`src/rtl/updi_phy_responder.sv`:
```
// UPDI-style half-duplex PHY: 12-bit frames at one bit per clk, 4-deep RX FIFO.
// Define UPDI_BREAK_DET_EN to enable line-break detection (R_BREAK state).
module updi_phy_responder (
  input  logic       clk,
  input  logic       rst,
  input  logic       rxd,
  output logic       txd,
  output logic [7:0] rx_data,
  output logic       rx_valid,
  input  logic       rx_ready,
  input  logic [7:0] tx_data,
  input  logic       tx_valid,
  output logic       tx_ready,
  input  logic       err_clr,
  output logic       parity_err,
  output logic       frame_err,
  output logic       ovf_err,
  output logic       break_det
);

  localparam logic [2:0] R_IDLE  = 3'd0;
  localparam logic [2:0] R_DATA  = 3'd1;
  localparam logic [2:0] R_PAR   = 3'd2;
  localparam logic [2:0] R_STOP1 = 3'd3;
  localparam logic [2:0] R_STOP2 = 3'd4;
`ifdef UPDI_BREAK_DET_EN
  localparam logic [2:0] R_BREAK = 3'd5;
`endif

  localparam logic [0:0] T_IDLE  = 1'b0;
  localparam logic [0:0] T_SHIFT = 1'b1;

  logic [2:0]  r_rx_st;
  logic [2:0]  r_bit_cnt;
  logic [7:0]  r_rx_sh;
  logic        r_par;
  logic        r_stop1;

  logic [0:0]  r_tx_st;
  logic [10:0] r_tx_sh;
  logic [3:0]  r_tx_cnt;
  logic        r_txd;

  logic [7:0]  r_mem [4];
  logic [1:0]  r_wp;
  logic [1:0]  r_rp;
  logic [2:0]  r_cnt;

  logic        r_perr;
  logic        r_ferr;
  logic        r_oerr;

  logic        w_brk;
  logic        w_lowrun;
  logic        w_pend_fire;
  logic        w_eval;
  logic        w_stop_bad;
  logic        w_par_bad;
  logic        w_good;
  logic        w_pop;
  logic        w_push;
  logic        w_ovf;
  logic        w_tx_go;

`ifdef UPDI_BREAK_DET_EN
  logic [4:0]  r_lo;
  logic        r_pend;
  logic        r_brk;

  assign w_brk = !rxd && (r_lo == 5'd23) && (r_rx_st != R_BREAK);
  // An all-low frame may be the front of a break; hold its error until rxd rises.
  assign w_lowrun    = (r_lo >= 5'd11) && !rxd;
  assign w_pend_fire = r_pend && rxd;
  assign break_det   = r_brk;

  always_ff @(posedge clk) begin
    if (!rst) begin
      r_lo   <= 5'd0;
      r_pend <= 1'b0;
      r_brk  <= 1'b0;
    end else begin
      r_brk <= w_brk;
      if (rxd)
        r_lo <= 5'd0;
      else if (r_lo != 5'd24)
        r_lo <= r_lo + 5'd1;
      if (w_brk)
        r_pend <= 1'b0;
      else if (w_eval && w_stop_bad && w_lowrun)
        r_pend <= 1'b1;
      else if (rxd)
        r_pend <= 1'b0;
    end
  end
`else
  assign w_brk       = 1'b0;
  assign w_lowrun    = 1'b0;
  assign w_pend_fire = 1'b0;
  assign break_det   = 1'b0;
`endif

  assign w_eval     = (r_rx_st == R_STOP2) && !w_brk;
  assign w_stop_bad = !r_stop1 || !rxd;
  assign w_par_bad  = r_par != ^r_rx_sh;
  assign w_good     = w_eval && !w_stop_bad && !w_par_bad;

  assign rx_valid = r_cnt != 3'd0;
  assign rx_data  = r_mem[r_rp];
  assign w_pop    = rx_ready && rx_valid;
  assign w_push   = w_good && ((r_cnt != 3'd4) || w_pop);
  assign w_ovf    = w_good && (r_cnt == 3'd4) && !w_pop;

  assign tx_ready = (r_tx_st == T_IDLE) && (r_rx_st == R_IDLE) && rxd;
  assign w_tx_go  = tx_valid && tx_ready;
  assign txd      = r_txd;

  assign parity_err = r_perr;
  assign frame_err  = r_ferr;
  assign ovf_err    = r_oerr;

  always_ff @(posedge clk) begin
    if (!rst) begin
      r_rx_st   <= R_IDLE;
      r_bit_cnt <= 3'd0;
      r_rx_sh   <= 8'd0;
      r_par     <= 1'b0;
      r_stop1   <= 1'b0;
    end else if (w_brk) begin
`ifdef UPDI_BREAK_DET_EN
      r_rx_st <= R_BREAK;
`endif
    end else begin
      case (r_rx_st)
        R_IDLE: begin
          if (!rxd && (r_tx_st == T_IDLE)) begin
            r_rx_st   <= R_DATA;
            r_bit_cnt <= 3'd0;
          end
        end
        R_DATA: begin
          r_rx_sh   <= {rxd, r_rx_sh[7:1]};
          r_bit_cnt <= r_bit_cnt + 3'd1;
          if (r_bit_cnt == 3'd7)
            r_rx_st <= R_PAR;
        end
        R_PAR: begin
          r_par   <= rxd;
          r_rx_st <= R_STOP1;
        end
        R_STOP1: begin
          r_stop1 <= rxd;
          r_rx_st <= R_STOP2;
        end
        R_STOP2: r_rx_st <= R_IDLE;
`ifdef UPDI_BREAK_DET_EN
        R_BREAK: if (rxd) r_rx_st <= R_IDLE;
`endif
        default: r_rx_st <= R_IDLE;
      endcase
    end
  end

  always_ff @(posedge clk) begin
    if (!rst) begin
      for (int i = 0; i < 4; i++)
        r_mem[i] <= 8'd0;
      r_wp  <= 2'd0;
      r_rp  <= 2'd0;
      r_cnt <= 3'd0;
    end else if (w_brk) begin
      r_wp  <= 2'd0;
      r_rp  <= 2'd0;
      r_cnt <= 3'd0;
    end else begin
      if (w_push) begin
        r_mem[r_wp] <= r_rx_sh;
        r_wp        <= r_wp + 2'd1;
      end
      if (w_pop)
        r_rp <= r_rp + 2'd1;
      r_cnt <= r_cnt + {2'b0, w_push} - {2'b0, w_pop};
    end
  end

  // Set beats clear when both land in the same cycle.
  always_ff @(posedge clk) begin
    if (!rst) begin
      r_perr <= 1'b0;
      r_ferr <= 1'b0;
      r_oerr <= 1'b0;
    end else begin
      r_perr <= (w_eval && !w_stop_bad && w_par_bad) || (r_perr && !err_clr);
      r_ferr <= (w_eval && w_stop_bad && !w_lowrun) || w_pend_fire
                || (r_ferr && !err_clr);
      r_oerr <= w_ovf || (r_oerr && !err_clr);
    end
  end

  always_ff @(posedge clk) begin
    if (!rst) begin
      r_tx_st  <= T_IDLE;
      r_tx_sh  <= 11'd0;
      r_tx_cnt <= 4'd0;
      r_txd    <= 1'b1;
    end else if (w_brk) begin
      r_tx_st <= T_IDLE;
      r_txd   <= 1'b1;
    end else begin
      case (r_tx_st)
        T_IDLE: begin
          if (w_tx_go) begin
            r_txd    <= 1'b0;
            r_tx_sh  <= {2'b11, ^tx_data, tx_data};
            r_tx_cnt <= 4'd0;
            r_tx_st  <= T_SHIFT;
          end
        end
        default: begin
          if (r_tx_cnt == 4'd11) begin
            r_txd   <= 1'b1;
            r_tx_st <= T_IDLE;
          end else begin
            r_txd    <= r_tx_sh[0];
            r_tx_sh  <= {1'b0, r_tx_sh[10:1]};
            r_tx_cnt <= r_tx_cnt + 4'd1;
          end
        end
      endcase
    end
  end

endmodule
```
`config.mk`:
```
export PLATFORM = ihp-sg13g2
export DESIGN_NAME = updi_phy_responder
export DESIGN_NICKNAME = d
export VERILOG_FILES = /design/src/rtl/updi_phy_responder.sv
export SDC_FILE = /design/constraint.sdc
export NUM_CORES = 1
export LEC_CHECK = 0
export BUFFER_PORTS_ARGS = -buffer_cell sg13g2_buf_2
export CORE_MARGIN = 20
export CORE_UTILIZATION = 55
export DETAILED_ROUTE_END_ITERATION = 7
export PLACE_DENSITY = 0.81
export RECOVER_POWER = 100
export SYNTH_ARGS = -nofsm -noshare
export SYNTH_HDL_FRONTEND = slang
export SYNTH_SLANG_ARGS = --single-unit
export TNS_END_PERCENT = 30
```
`constraint.sdc`:
```
create_clock -name clk -period 2.6 [get_ports clk]
set_input_delay 0 -clock clk [delete_from_list [all_inputs] [get_ports clk]]
set_output_delay 0 -clock clk [all_outputs]
set_load 0.05 [all_outputs]
```
Word-level counts from Yosys, hierarchy flattened
Memories as Yosys holds them, arrays and structs flattened. A register that Yosys moved wholly into a read port is not among the register bits. Index checks and enable logic that the tools add are counted.

Flip-flop bits (word level): 43. Bits in latches: 0. Memory bits (writable): 32. Memory bits (read-only): 0. Output and inout bits: 15. Word-level logic and storage cells: 97. Memories kept: 1.

Memories: r_mem (depth 4, bits a word 8, read ports 1, clocked after memory_dff 1, wr ports 4, line 44) `logic [7:0] r_mem [4];`.

Add/sub/neg operators: 6. Multiply operators: 0. Div/mod/pow operators: 0. Magnitude comparators: 0. Equal/unequal tests: 12. Shift-type cells: 0. Mux-type cells: 26. Bitwise operators: 1. Reduce and logical (&&, ||, !) cells: 36.

Operators with widths (count): 11-bit 2-to-1 mux (3); 8-bit XOR reduction (2); 1-bit logical AND (15); 4-bit 2-to-1 mux (3); 3-bit case mux with 4 select lines (1); 1-bit 2-to-1 mux (11); 3-bit == test, second input constant (3); 3-bit 2-to-1 mux (3); 8-bit 2-to-1 mux (1); 8-bit OR reduction (1); 3-bit by 2-bit == test with 1-bit output, second input constant (2); 1-bit logical NOT (6); 2-bit 2-to-1 mux (3); 3-bit case mux with 2 select lines (1); 2-bit AND reduction (3); 1-bit logical OR (5); 2-bit by 1-bit adder with 2-bit output, second input constant (2); 4-bit by 1-bit adder with 4-bit output, second input constant (1); 4-bit == test, second input constant (1); 2-bit != test, second input constant (2); 2-bit nonzero test (2); 3-bit by 1-bit adder with 3-bit output (1); 3-bit by 1-bit adder with 3-bit output, second input constant (1); 3-bit by 1-bit == test with 1-bit output, second input constant (1); other kinds (7) (7).

Logic depth before layout (Yosys ltp)
Gate-level depths: netlist of run 1.

Depth in word-level cells: 11. Gate-level depth with buffers: 9.

Least setup slack after synthesis of run 1
No wires, ideal clock.

Path kind: reg2reg. Start point: register r_rx_sh[2]. End point: memory r_mem[0][4]. Setup time: 122 ps. Arrival time: 1256 ps. Required time: 2478 ps. Slack: 1222 ps. Cell stages (with the launch flop): 10. Period minus slack after synthesis: 1378 ps. Path through: dfrbpq_1 buf_8 xnor2_1 xnor2_1 xnor2_1 mux2_2 buf_8 nand4_1 buf_4 mux2_1.

RTL lines: from (decl) (line 35) `logic [7:0] r_rx_sh;`; from (signal assigned) (line 141) `r_rx_sh <= {rxd, r_rx_sh[7:1]};`; to (decl) (line 44).

==> results by group, run 1 <==
Outcome
  • Violated checks: fanout limit
  • Outcome: finished, violations left

Detailed routing
  • Pre-antenna DRT Iters: 4
  • Wirelength per Cell: 22.5 um
  • Metal3 wire length: roughly 5000 um
  • Routed Metal2 length: about 7000 um
  • Wire length reported by the detailed router: around 12,000 um
  • Metal4 routed WL: 408 um
  • # DRC: 0
  • Number of antenna-violating nets in the routed design: 0
  • Detailed Route Iter0 Violations: 201
  • Number of vias after detailed routing: 3,155
  • Routed via count divided by cell count: between 5 and 6

GRT
  • Total congestion overflow after global routing: 0
  • Global-route wire length before repair: 19,700 um
  • Via count of the first global-routing pass: 3,183
  • Initial antenna violation count: 0
  • GRT Util Overall: 0.0715
  • Pin count of the biggest net entering global routing: 17

Clock tree
  • Num CTS Buffers: 17
  • Clock-pin slew on the worst setup and hold paths: roughly 0.030 ns
  • CTS Root Buffer Type: sg13g2_buf_4
  • Htree depth: 4
  • Clock tree from TritonCTS: done
  • Number of buffers added for setup after CTS: 0
  • Resized cells post-CTS: 0
  • # clock sinks: 77
  • Clock insertion delay at the later pin of the skew report: 0.33 ns
  • Clock Path Buffers: 2

Floorplan
  • Core area: around 13,000 um^2
  • Top-level port count: 29
  • Num tapcells: 0
  • Count of standard-cell rows: 30
  • Height of the die: 157 um
  • Die area: 24,500 um^2
  • DIE WIDTH: approximately 160 um
  • Initial standard-cell utilization of the core: 0.568

Timing
  • Slew @ Worst Pin: 0.687 ns
  • Skew final: 0.00556 ns
  • Pins Over Slew Limit: 0
  • Final Critical Period: 1.93 ns
  • Final period utilization: 0.741
  • Maximum clock frequency: 519 MHz
  • Hold Worst Slack: 0.0277 ns
  • Number of max-fanout violations in the final report: 1
  • Total negative setup slack: 0 ns
  • Final Hold Violating Endpoints: 0
  • Finish-stage setup viols: 0
  • Relative slew margins: 0.726
  • RSZ-0062 raised after global routing: false

Finish
  • Cell area after layout: 8600 um^2
  • Area growth from synthesis to layout: 14.9%
  • Antenna cells: 0
  • Final net count: 557
  • Fraction of final layout cells with drive strength greater than 1: 0.0551

Synthesis
  • Multiplexer share of the synthesized area: 0.106
  • Yosys reg bits: 77
  • Dominant combinational cell family by area after synthesis: simple AND/OR/NAND/NOR gates
  • Compound-Gate Fraction of Synth Area: 0.0943
  • Unique cell type count in the Yosys netlist: 31
  • Sequential fraction of the synthesis area: 0.504
  • Average size of a mapped cell: between 15 and 20 um^2
  • Xor and xnor area share after synthesis: 0.0330
  • Synth warn: 1
  • Summed instance area of the synthesized netlist: roughly 7500 um^2
  • Basic-gate share of the synthesized area counting and, or, nand and nor cells: 0.192
  • Instance count of the mapped netlist: 425

Place
  • Number of buffer cells added on primary ports: 27
  • Weighted congestion reported at the end of routability-driven placement: 0.497
  • HPWL after detailed placement: a little over 9000 um
  • Cell area after placement: 8030 um^2

Worst setup path
  • Kind of launch point of the worst setup path: flop
  • Sort of element at the end of the critical path: flop
  • Crit path kind: flop to flop
  • CP Max Fanout: 8
  • Critical path data arrival time: between 2 and 2.5 ns
  • Data required time of the worst path: 2.81 ns

Worst hold path
  • Hold WC Path Type: input pin to flop

Pwr
  • Static Leak: 327 nW
  • VDD IR max: 2.80 mV
  • Power density of the placed cells: 296 nW/um^2

Flow run
  • Max-cap check violation count: 0
## cells by family (layout without fill, tap and decap cells)
family,after synthesis,in the layout
buffers and inverters,54,97
AO/OA/AOI/OAI,76,76
XOR/XNOR,17,17
other,2,78
flip-flops,77,77
multiplexers,35,35
AND/OR/NAND/NOR,164,164
## per-stage QoR
stage / util / cells / worst slack (ns) / power [mW]
2_1_floorplan: - / 501 / 1.22 / 1.75
3_3_place_gp: 0.609 / 512 / 0.809 / 1.78
3_5_place_dp: 0.609 / 512 / 0.742 / 1.78
4_1_cts: 0.655 / 544 / 0.714 / 2.57
5_1_grt: 0.653 / 544 / 0.566 / 2.64
6_report: 0.653 / 544 / 0.674 / 2.54
## registers in the layout, summed over array words and instances, names as in the netlist, named ones only
name,flops
r_rx_st,3
r_rx_sh,8
r_rp,2
r_wp,2
frame_err,1
r_cnt,3
r_tx_st,1
r_tx_sh,11
r_tx_cnt,4
r_mem,32
txd,1
r_bit_cnt,3
parity_err,1
r_par,1
ovf_err,1
r_stop1,1
## worst paths after layout
kind	slack [ns]	from	endpoint	cells past startpoint
worst max register to register	0.67	r_rx_sh[1]	r_mem[2][7]	6
worst max-delay path	0.67	r_rx_sh[1]	r_mem[2][7]	6
worst min-delay path	0.03	tx_valid	r_tx_st	4
worst min register to register	0.31	r_mem[3][2]	r_mem[3][2]	2
## layout make-up
| class | count | area, um^2 |
|---|---|---|
| fill | 669 | 4570 |
| clock inverter | 3 | 16.3 |
| sequential | 77 | 3770 |
| multi-input combinational | 292 | 3190 |
| inverter | 12 | 65.3 |
| tie | 78 | 566 |
| clock buffer | 17 | 392 |
| timing repair buffer | 65 | 602 |
## power breakdown
| part | internal [mW] | switching (mW) |
|---|---|---|
| Combinational | 0.0511 | 0.0804 |
| Clock | 0.466 | 0.302 |
| Sequential | 1.63 | 0.0114 |
| Total | 2.15 | 0.394 |
## repair_timing
| item | 4_1_cts | 5_1_grt |
|---|---|---|
| hold buffers | 12 | 0 |
| endpoints found under the setup margin | 0 | 0 |
| endpoints found under the hold margin | 21 | 0 |
## placed cells by master (no fill, tap or decap), drive strengths merged
master and instances:
dfrbpq 77, tiehi 77, buf 70, and2 46, a21oi 37, nor2 34
o21ai 32, mux2 27, nand2 22, nand3 16, nor3 16, inv 15
xnor2 15, nand4 13, dlygate4sd3 12, mux4 8, nor2b 7, a22oi 5
nand2b 3, and4 3, a21o 2, xor2 2, or2 1, and3 1
nor4 1, nand3b 1, tielo 1
## worst max-delay path, cell delays in order (launching register included)
cell and delay [ns]:
sg13g2_dfrbpq_1 0.26, sg13g2_xnor2_1 0.14, sg13g2_xnor2_1 0.14, sg13g2_xnor2_1 0.20, sg13g2_mux2_1 0.22, sg13g2_nand4_1 0.60
sg13g2_mux2_1 0.26
## per-layer routing
| layer | share of wire | vias up | global-route usage |
|---|---|---|---|
| Metal1 | - | 1679 | - |
| Metal2 | 0.56 | 1403 | 0.194 |
| Metal3 | 0.41 | 73 | 0.102 |
| Metal4 | 0.033 | 0 | 0.000568 |
| Metal5 | 0 | - | 0 |
## cell usage after synthesis
cell type        number  share of area
sg13g2_xnor2_1       15          0.029
sg13g2_buf_1         29          0.028
sg13g2_o21ai_1       32          0.039
sg13g2_nand2_1       22          0.021
sg13g2_buf_4          3         0.0058
sg13g2_and2_1        46          0.056
sg13g2_and4_1         3         0.0058
sg13g2_a21oi_1       37          0.045
sg13g2_mux2_2         1         0.0027
sg13g2_nand3b_1       1         0.0017
sg13g2_mux4_1         8          0.041
sg13g2_a21o_1         2         0.0034
sg13g2_dfrbpq_1      77           0.50
sg13g2_nand4_1       13          0.019
sg13g2_inv_1         12         0.0087
sg13g2_nor4_1         1         0.0015
sg13g2_xor2_1         2         0.0039
sg13g2_nor2b_1        7         0.0085
sg13g2_nand3_1       16          0.019
sg13g2_nor3_1        16          0.019
sg13g2_nand2b_1       3         0.0036
sg13g2_or2_1          1         0.0012
sg13g2_tiehi          1        0.00097
sg13g2_nor2_2         1         0.0015
sg13g2_and3_1         1         0.0017
sg13g2_tielo          1        0.00097
sg13g2_a22oi_1        5         0.0072
sg13g2_nor2_1        33          0.032
sg13g2_buf_8          7          0.022
sg13g2_mux2_1        26          0.063
sg13g2_buf_2          3         0.0036
Note: power is estimated with default switching activity, not from simulation.
==> run 2: changes to the inputs <==
--- a/config.mk
+++ b/config.mk
@@ -7,9 +7,9 @@
 export LEC_CHECK = 0
 export BUFFER_PORTS_ARGS = -buffer_cell sg13g2_buf_2
 export CORE_MARGIN = 20
-export CORE_UTILIZATION = 55
+export CORE_UTILIZATION = 54
 export DETAILED_ROUTE_END_ITERATION = 7
-export PLACE_DENSITY = 0.81
+export PLACE_DENSITY = 0.83
 export RECOVER_POWER = 100
 export SYNTH_ARGS = -nofsm -noshare
 export SYNTH_HDL_FRONTEND = slang
==> constraint.sdc (replaced) <==
create_clock -name clk -period 1.7 [get_ports clk]
set_input_delay 0 -clock clk [delete_from_list [all_inputs] [get_ports clk]]
set_output_delay 0 -clock clk [all_outputs]
set_load 0.05 [all_outputs]
==> run 2 against run 1 <==
Net effect:
- the flow still finishes with violations (fanout limit)
- via count up 3.6%
- utilization up 0.65 points
- non-clock buffer count up 19
- power up 54%
- sequential share of layout area down 0.75 points
- critical path type unchanged
==> results by group, run 2 (synthesis gave the netlist of run 1 again) <==
Detailed routing
  • Wire length reported by the detailed router: 12,600 um (+3.4%)
  • Metal4 routed WL: 587 um (+44%)
  • Pre-antenna DRT Iters: 4 (unchanged)
  • Highest metal layer used by the detailed router: Metal4
  • Metal3 wire length: 5250 um (+5.4%)
  • Routed Metal2 length: 6800 um (-0.45%)
  • Number of vias after detailed routing: 3,269 (+3.6%)
  • Wirelength per Cell: 22.4 um (about the same)
  • Number of antenna-violating nets in the routed design: 0 (unchanged)
  • # DRC: 0 (unchanged)
  • Detailed Route Iter0 Violations: 229 (+14%)
  • Routed via count divided by cell count: 5.81 (+0.12%)

Floorplan
  • Core area: 13,300 um^2 (+0.83%)
  • Num tapcells: 0 (unchanged)
  • DIE WIDTH: 158 um (+0.69%)
  • Height of the die: 158 um (+0.69%)
  • Top-level port count: 29 (unchanged)
  • Count of standard-cell rows: 30 (unchanged)
  • Die area: 24,900 um^2 (+1.4%)
  • Initial standard-cell utilization of the core: 0.564 (-0.00466)

Timing
  • Pins Over Slew Limit: 0 (unchanged)
  • RSZ-0062 raised after global routing: true
  • Relative slew margins: 0.732 (+0.00660)
  • Maximum clock frequency: 603 MHz (+16%)
  • Total negative setup slack: 0 ns (unchanged)
  • Skew final: 0.00699 ns (+0.00142 ns)
  • Number of max-fanout violations in the final report: 1 (unchanged)
  • Slew @ Worst Pin: 0.671 ns (-0.0166 ns)
  • Worst Slack Setup Final: 0.0413 ns (-0.633 ns)
  • Final Hold Violating Endpoints: 0 (unchanged)
  • Final period utilization: 0.976 (+0.235)
  • Final Critical Period: 1.66 ns (-0.267 ns)
  • Finish-stage setup viols: 0 (unchanged)

Pwr
  • Power density of the placed cells: 446 nW/um^2 (+51%)
  • VDD IR max: 7.92 mV (+180%)
  • Portion of total power attributed to sequential cells: 0.643 (-0.003)
  • Share of power burned in combinational logic: 0.054 (+0.002)
  • Clock network fraction of design power: 0.303 (about the same)
  • Internal Power: 3.29 mW (+53%)
  • Static Leak: 329 nW (+0.58%)
  • Switching fraction of total power: 0.158 (+0.00272)
  • Switch Pwr: 0.616 mW (+56%)

Finish
  • Fraction of final layout cells with drive strength greater than 1: 0.0639 (+0.00880)
  • Most frequent cells in the layout: 77 x sg13g2_tiehi, 75 x sg13g2_dfrbpq_1, 59 x sg13g2_buf_1
  • Commonest non-fill, non-tap cell in the layout: sg13g2_tiehi
  • Cell area after layout: 8760 um^2 (+1.8%)
  • Antenna cells: 0 (unchanged)
  • Number of flip-flops under the largest register name: 32 (unchanged)
  • Final net count: 576 (+3.4%)
  • Area growth from synthesis to layout: 17.0%
  • Biggest registers after layout: r_mem: 32 flops, r_tx_sh: 11 flops, r_rx_sh: 8 flops
  • Register ranked first by flip-flop count: r_mem
  • Final Util: 0.659 (+0.00653)

Flow run
  • Max-cap check violation count: 0 (unchanged)

Clock tree
  • Clock Path Buffers: 2 (unchanged)
  • Clock-pin slew on the worst setup and hold paths: 0.03 ns (about the same)
  • # clock sinks: 77 (unchanged)
  • Clock tree from TritonCTS: done
  • Htree depth: 4 (unchanged)
  • Clock insertion delay at the later pin of the skew report: 0.34 ns (about the same)
  • Num CTS Buffers: 17 (unchanged)
  • CTS Root Buffer Type: sg13g2_buf_4

Outcome
  • Violated checks: fanout limit
  • Outcome: finished, violations left

GRT
  • Total congestion overflow after global routing: 0 (unchanged)
  • Via count of the first global-routing pass: 3,260 (+2.4%)
  • Pin count of the biggest net entering global routing: 17 (unchanged)
  • GRT Util Overall: 0.0738 (+0.00230)
  • Initial antenna violation count: 0 (unchanged)
  • Global-route wire length before repair: 20,700 um (+4.9%)

Worst hold path
  • Cell depth of the worst min-delay path: 5 (+1)
  • Hold WC Path Type: input pin to flop
  • Origin of the worst min-delay path: tx_valid

Worst setup path
  • Crit path kind: flop to flop
  • Data required time of the worst path: 1.91 ns (-0.90 ns)
  • Worst setup path start: r_rx_sh[1]
  • CP Max Fanout: 8 (unchanged)
  • Critical path data arrival time: 1.87 ns (-0.27 ns)
  • Worst r2r src: r_rx_sh[1]
  • Sort of element at the end of the critical path: flop
  • Kind of launch point of the worst setup path: flop
  • Depth of the worst register-to-register path: 6 (unchanged)

Place
  • Weighted congestion reported at the end of routability-driven placement: 0.510 (+2.5%)
  • Cell area after placement: 8150 um^2 (+1.6%)
  • Worst setup slack after placement: -0.0270 ns (-0.769 ns)
  • HPWL after detailed placement: 9310 um (+1.7%)
  • Number of buffer cells added on primary ports: 27 (unchanged)
-- run 2: final cells by class --
| cell class | instances | area [um^2] |
|---|---|---|
| inverter | 12 | 65.3 |
| clock inverter | 3 | 16.3 |
| multi-input combinational | 292 | 3200 |
| sequential | 77 | 3780 |
| fill | 644 | 4520 |
| tie | 78 | 566 |
| timing repair buffer | 84 | 748 |
| clock buffer | 17 | 392 |
-- run 2: layer usage --
| layer | vias to the layer above | GRT usage |
|---|---|---|
| Metal1 | 1713 | - |
| Metal2 | 1453 | 0.199 |
| Metal3 | 103 | 0.107 |
| Metal4 | 0 | 0 |
| Metal5 | - | 0 |
-- run 2: worst paths after layout --
path                                     to  slack [ns]
worst max-delay path            r_mem[1][1]        0.04
worst min-delay path                    txd        0.07
worst max register to register  r_mem[1][1]        0.04
worst min register to register          txd        0.31
-- run 2: metrics by stage --
stage | std cells | hold slack [ns] | total power [mW]
after floorplan | 501 | 0.172 | 2.67
after global placement | 528 | 0.237 | 2.72
after detailed placement | 528 | 0.231 | 2.73
after CTS | 562 | 0.0641 | 3.93
after global routing | 563 | 0.0769 | 4.03
final | 563 | 0.0745 | 3.91
-- run 2: repair_timing --
action / CTS / global route
gates resized for setup: 0 / 4
endpoints found under the hold margin: 22 / 0
setup buffers: 2 / 1
hold buffers: 12 / 0
setup endpoints to repair: 13 / 16
pin swaps: 2 / 3
-- run 2: power groups by stage --
stage	logic (mW)	clock network (mW)	registers [mW]
after floorplan	0.137	0	2.54
after global placement	0.184	0	2.53
after detailed placement	0.190	0	2.54
after CTS	0.207	1.21	2.51
after global routing	0.237	1.28	2.51
final	0.212	1.18	2.51
-- run 2: critical path, stage by stage, from the launching register on --
cell and delay [ns]:
sg13g2_dfrbpq_1 0.19, sg13g2_xnor2_1 0.11, sg13g2_xnor2_1 0.11, sg13g2_xnor2_1 0.12, sg13g2_mux2_2 0.18, sg13g2_nand4_1 0.56, sg13g2_mux2_1 0.26
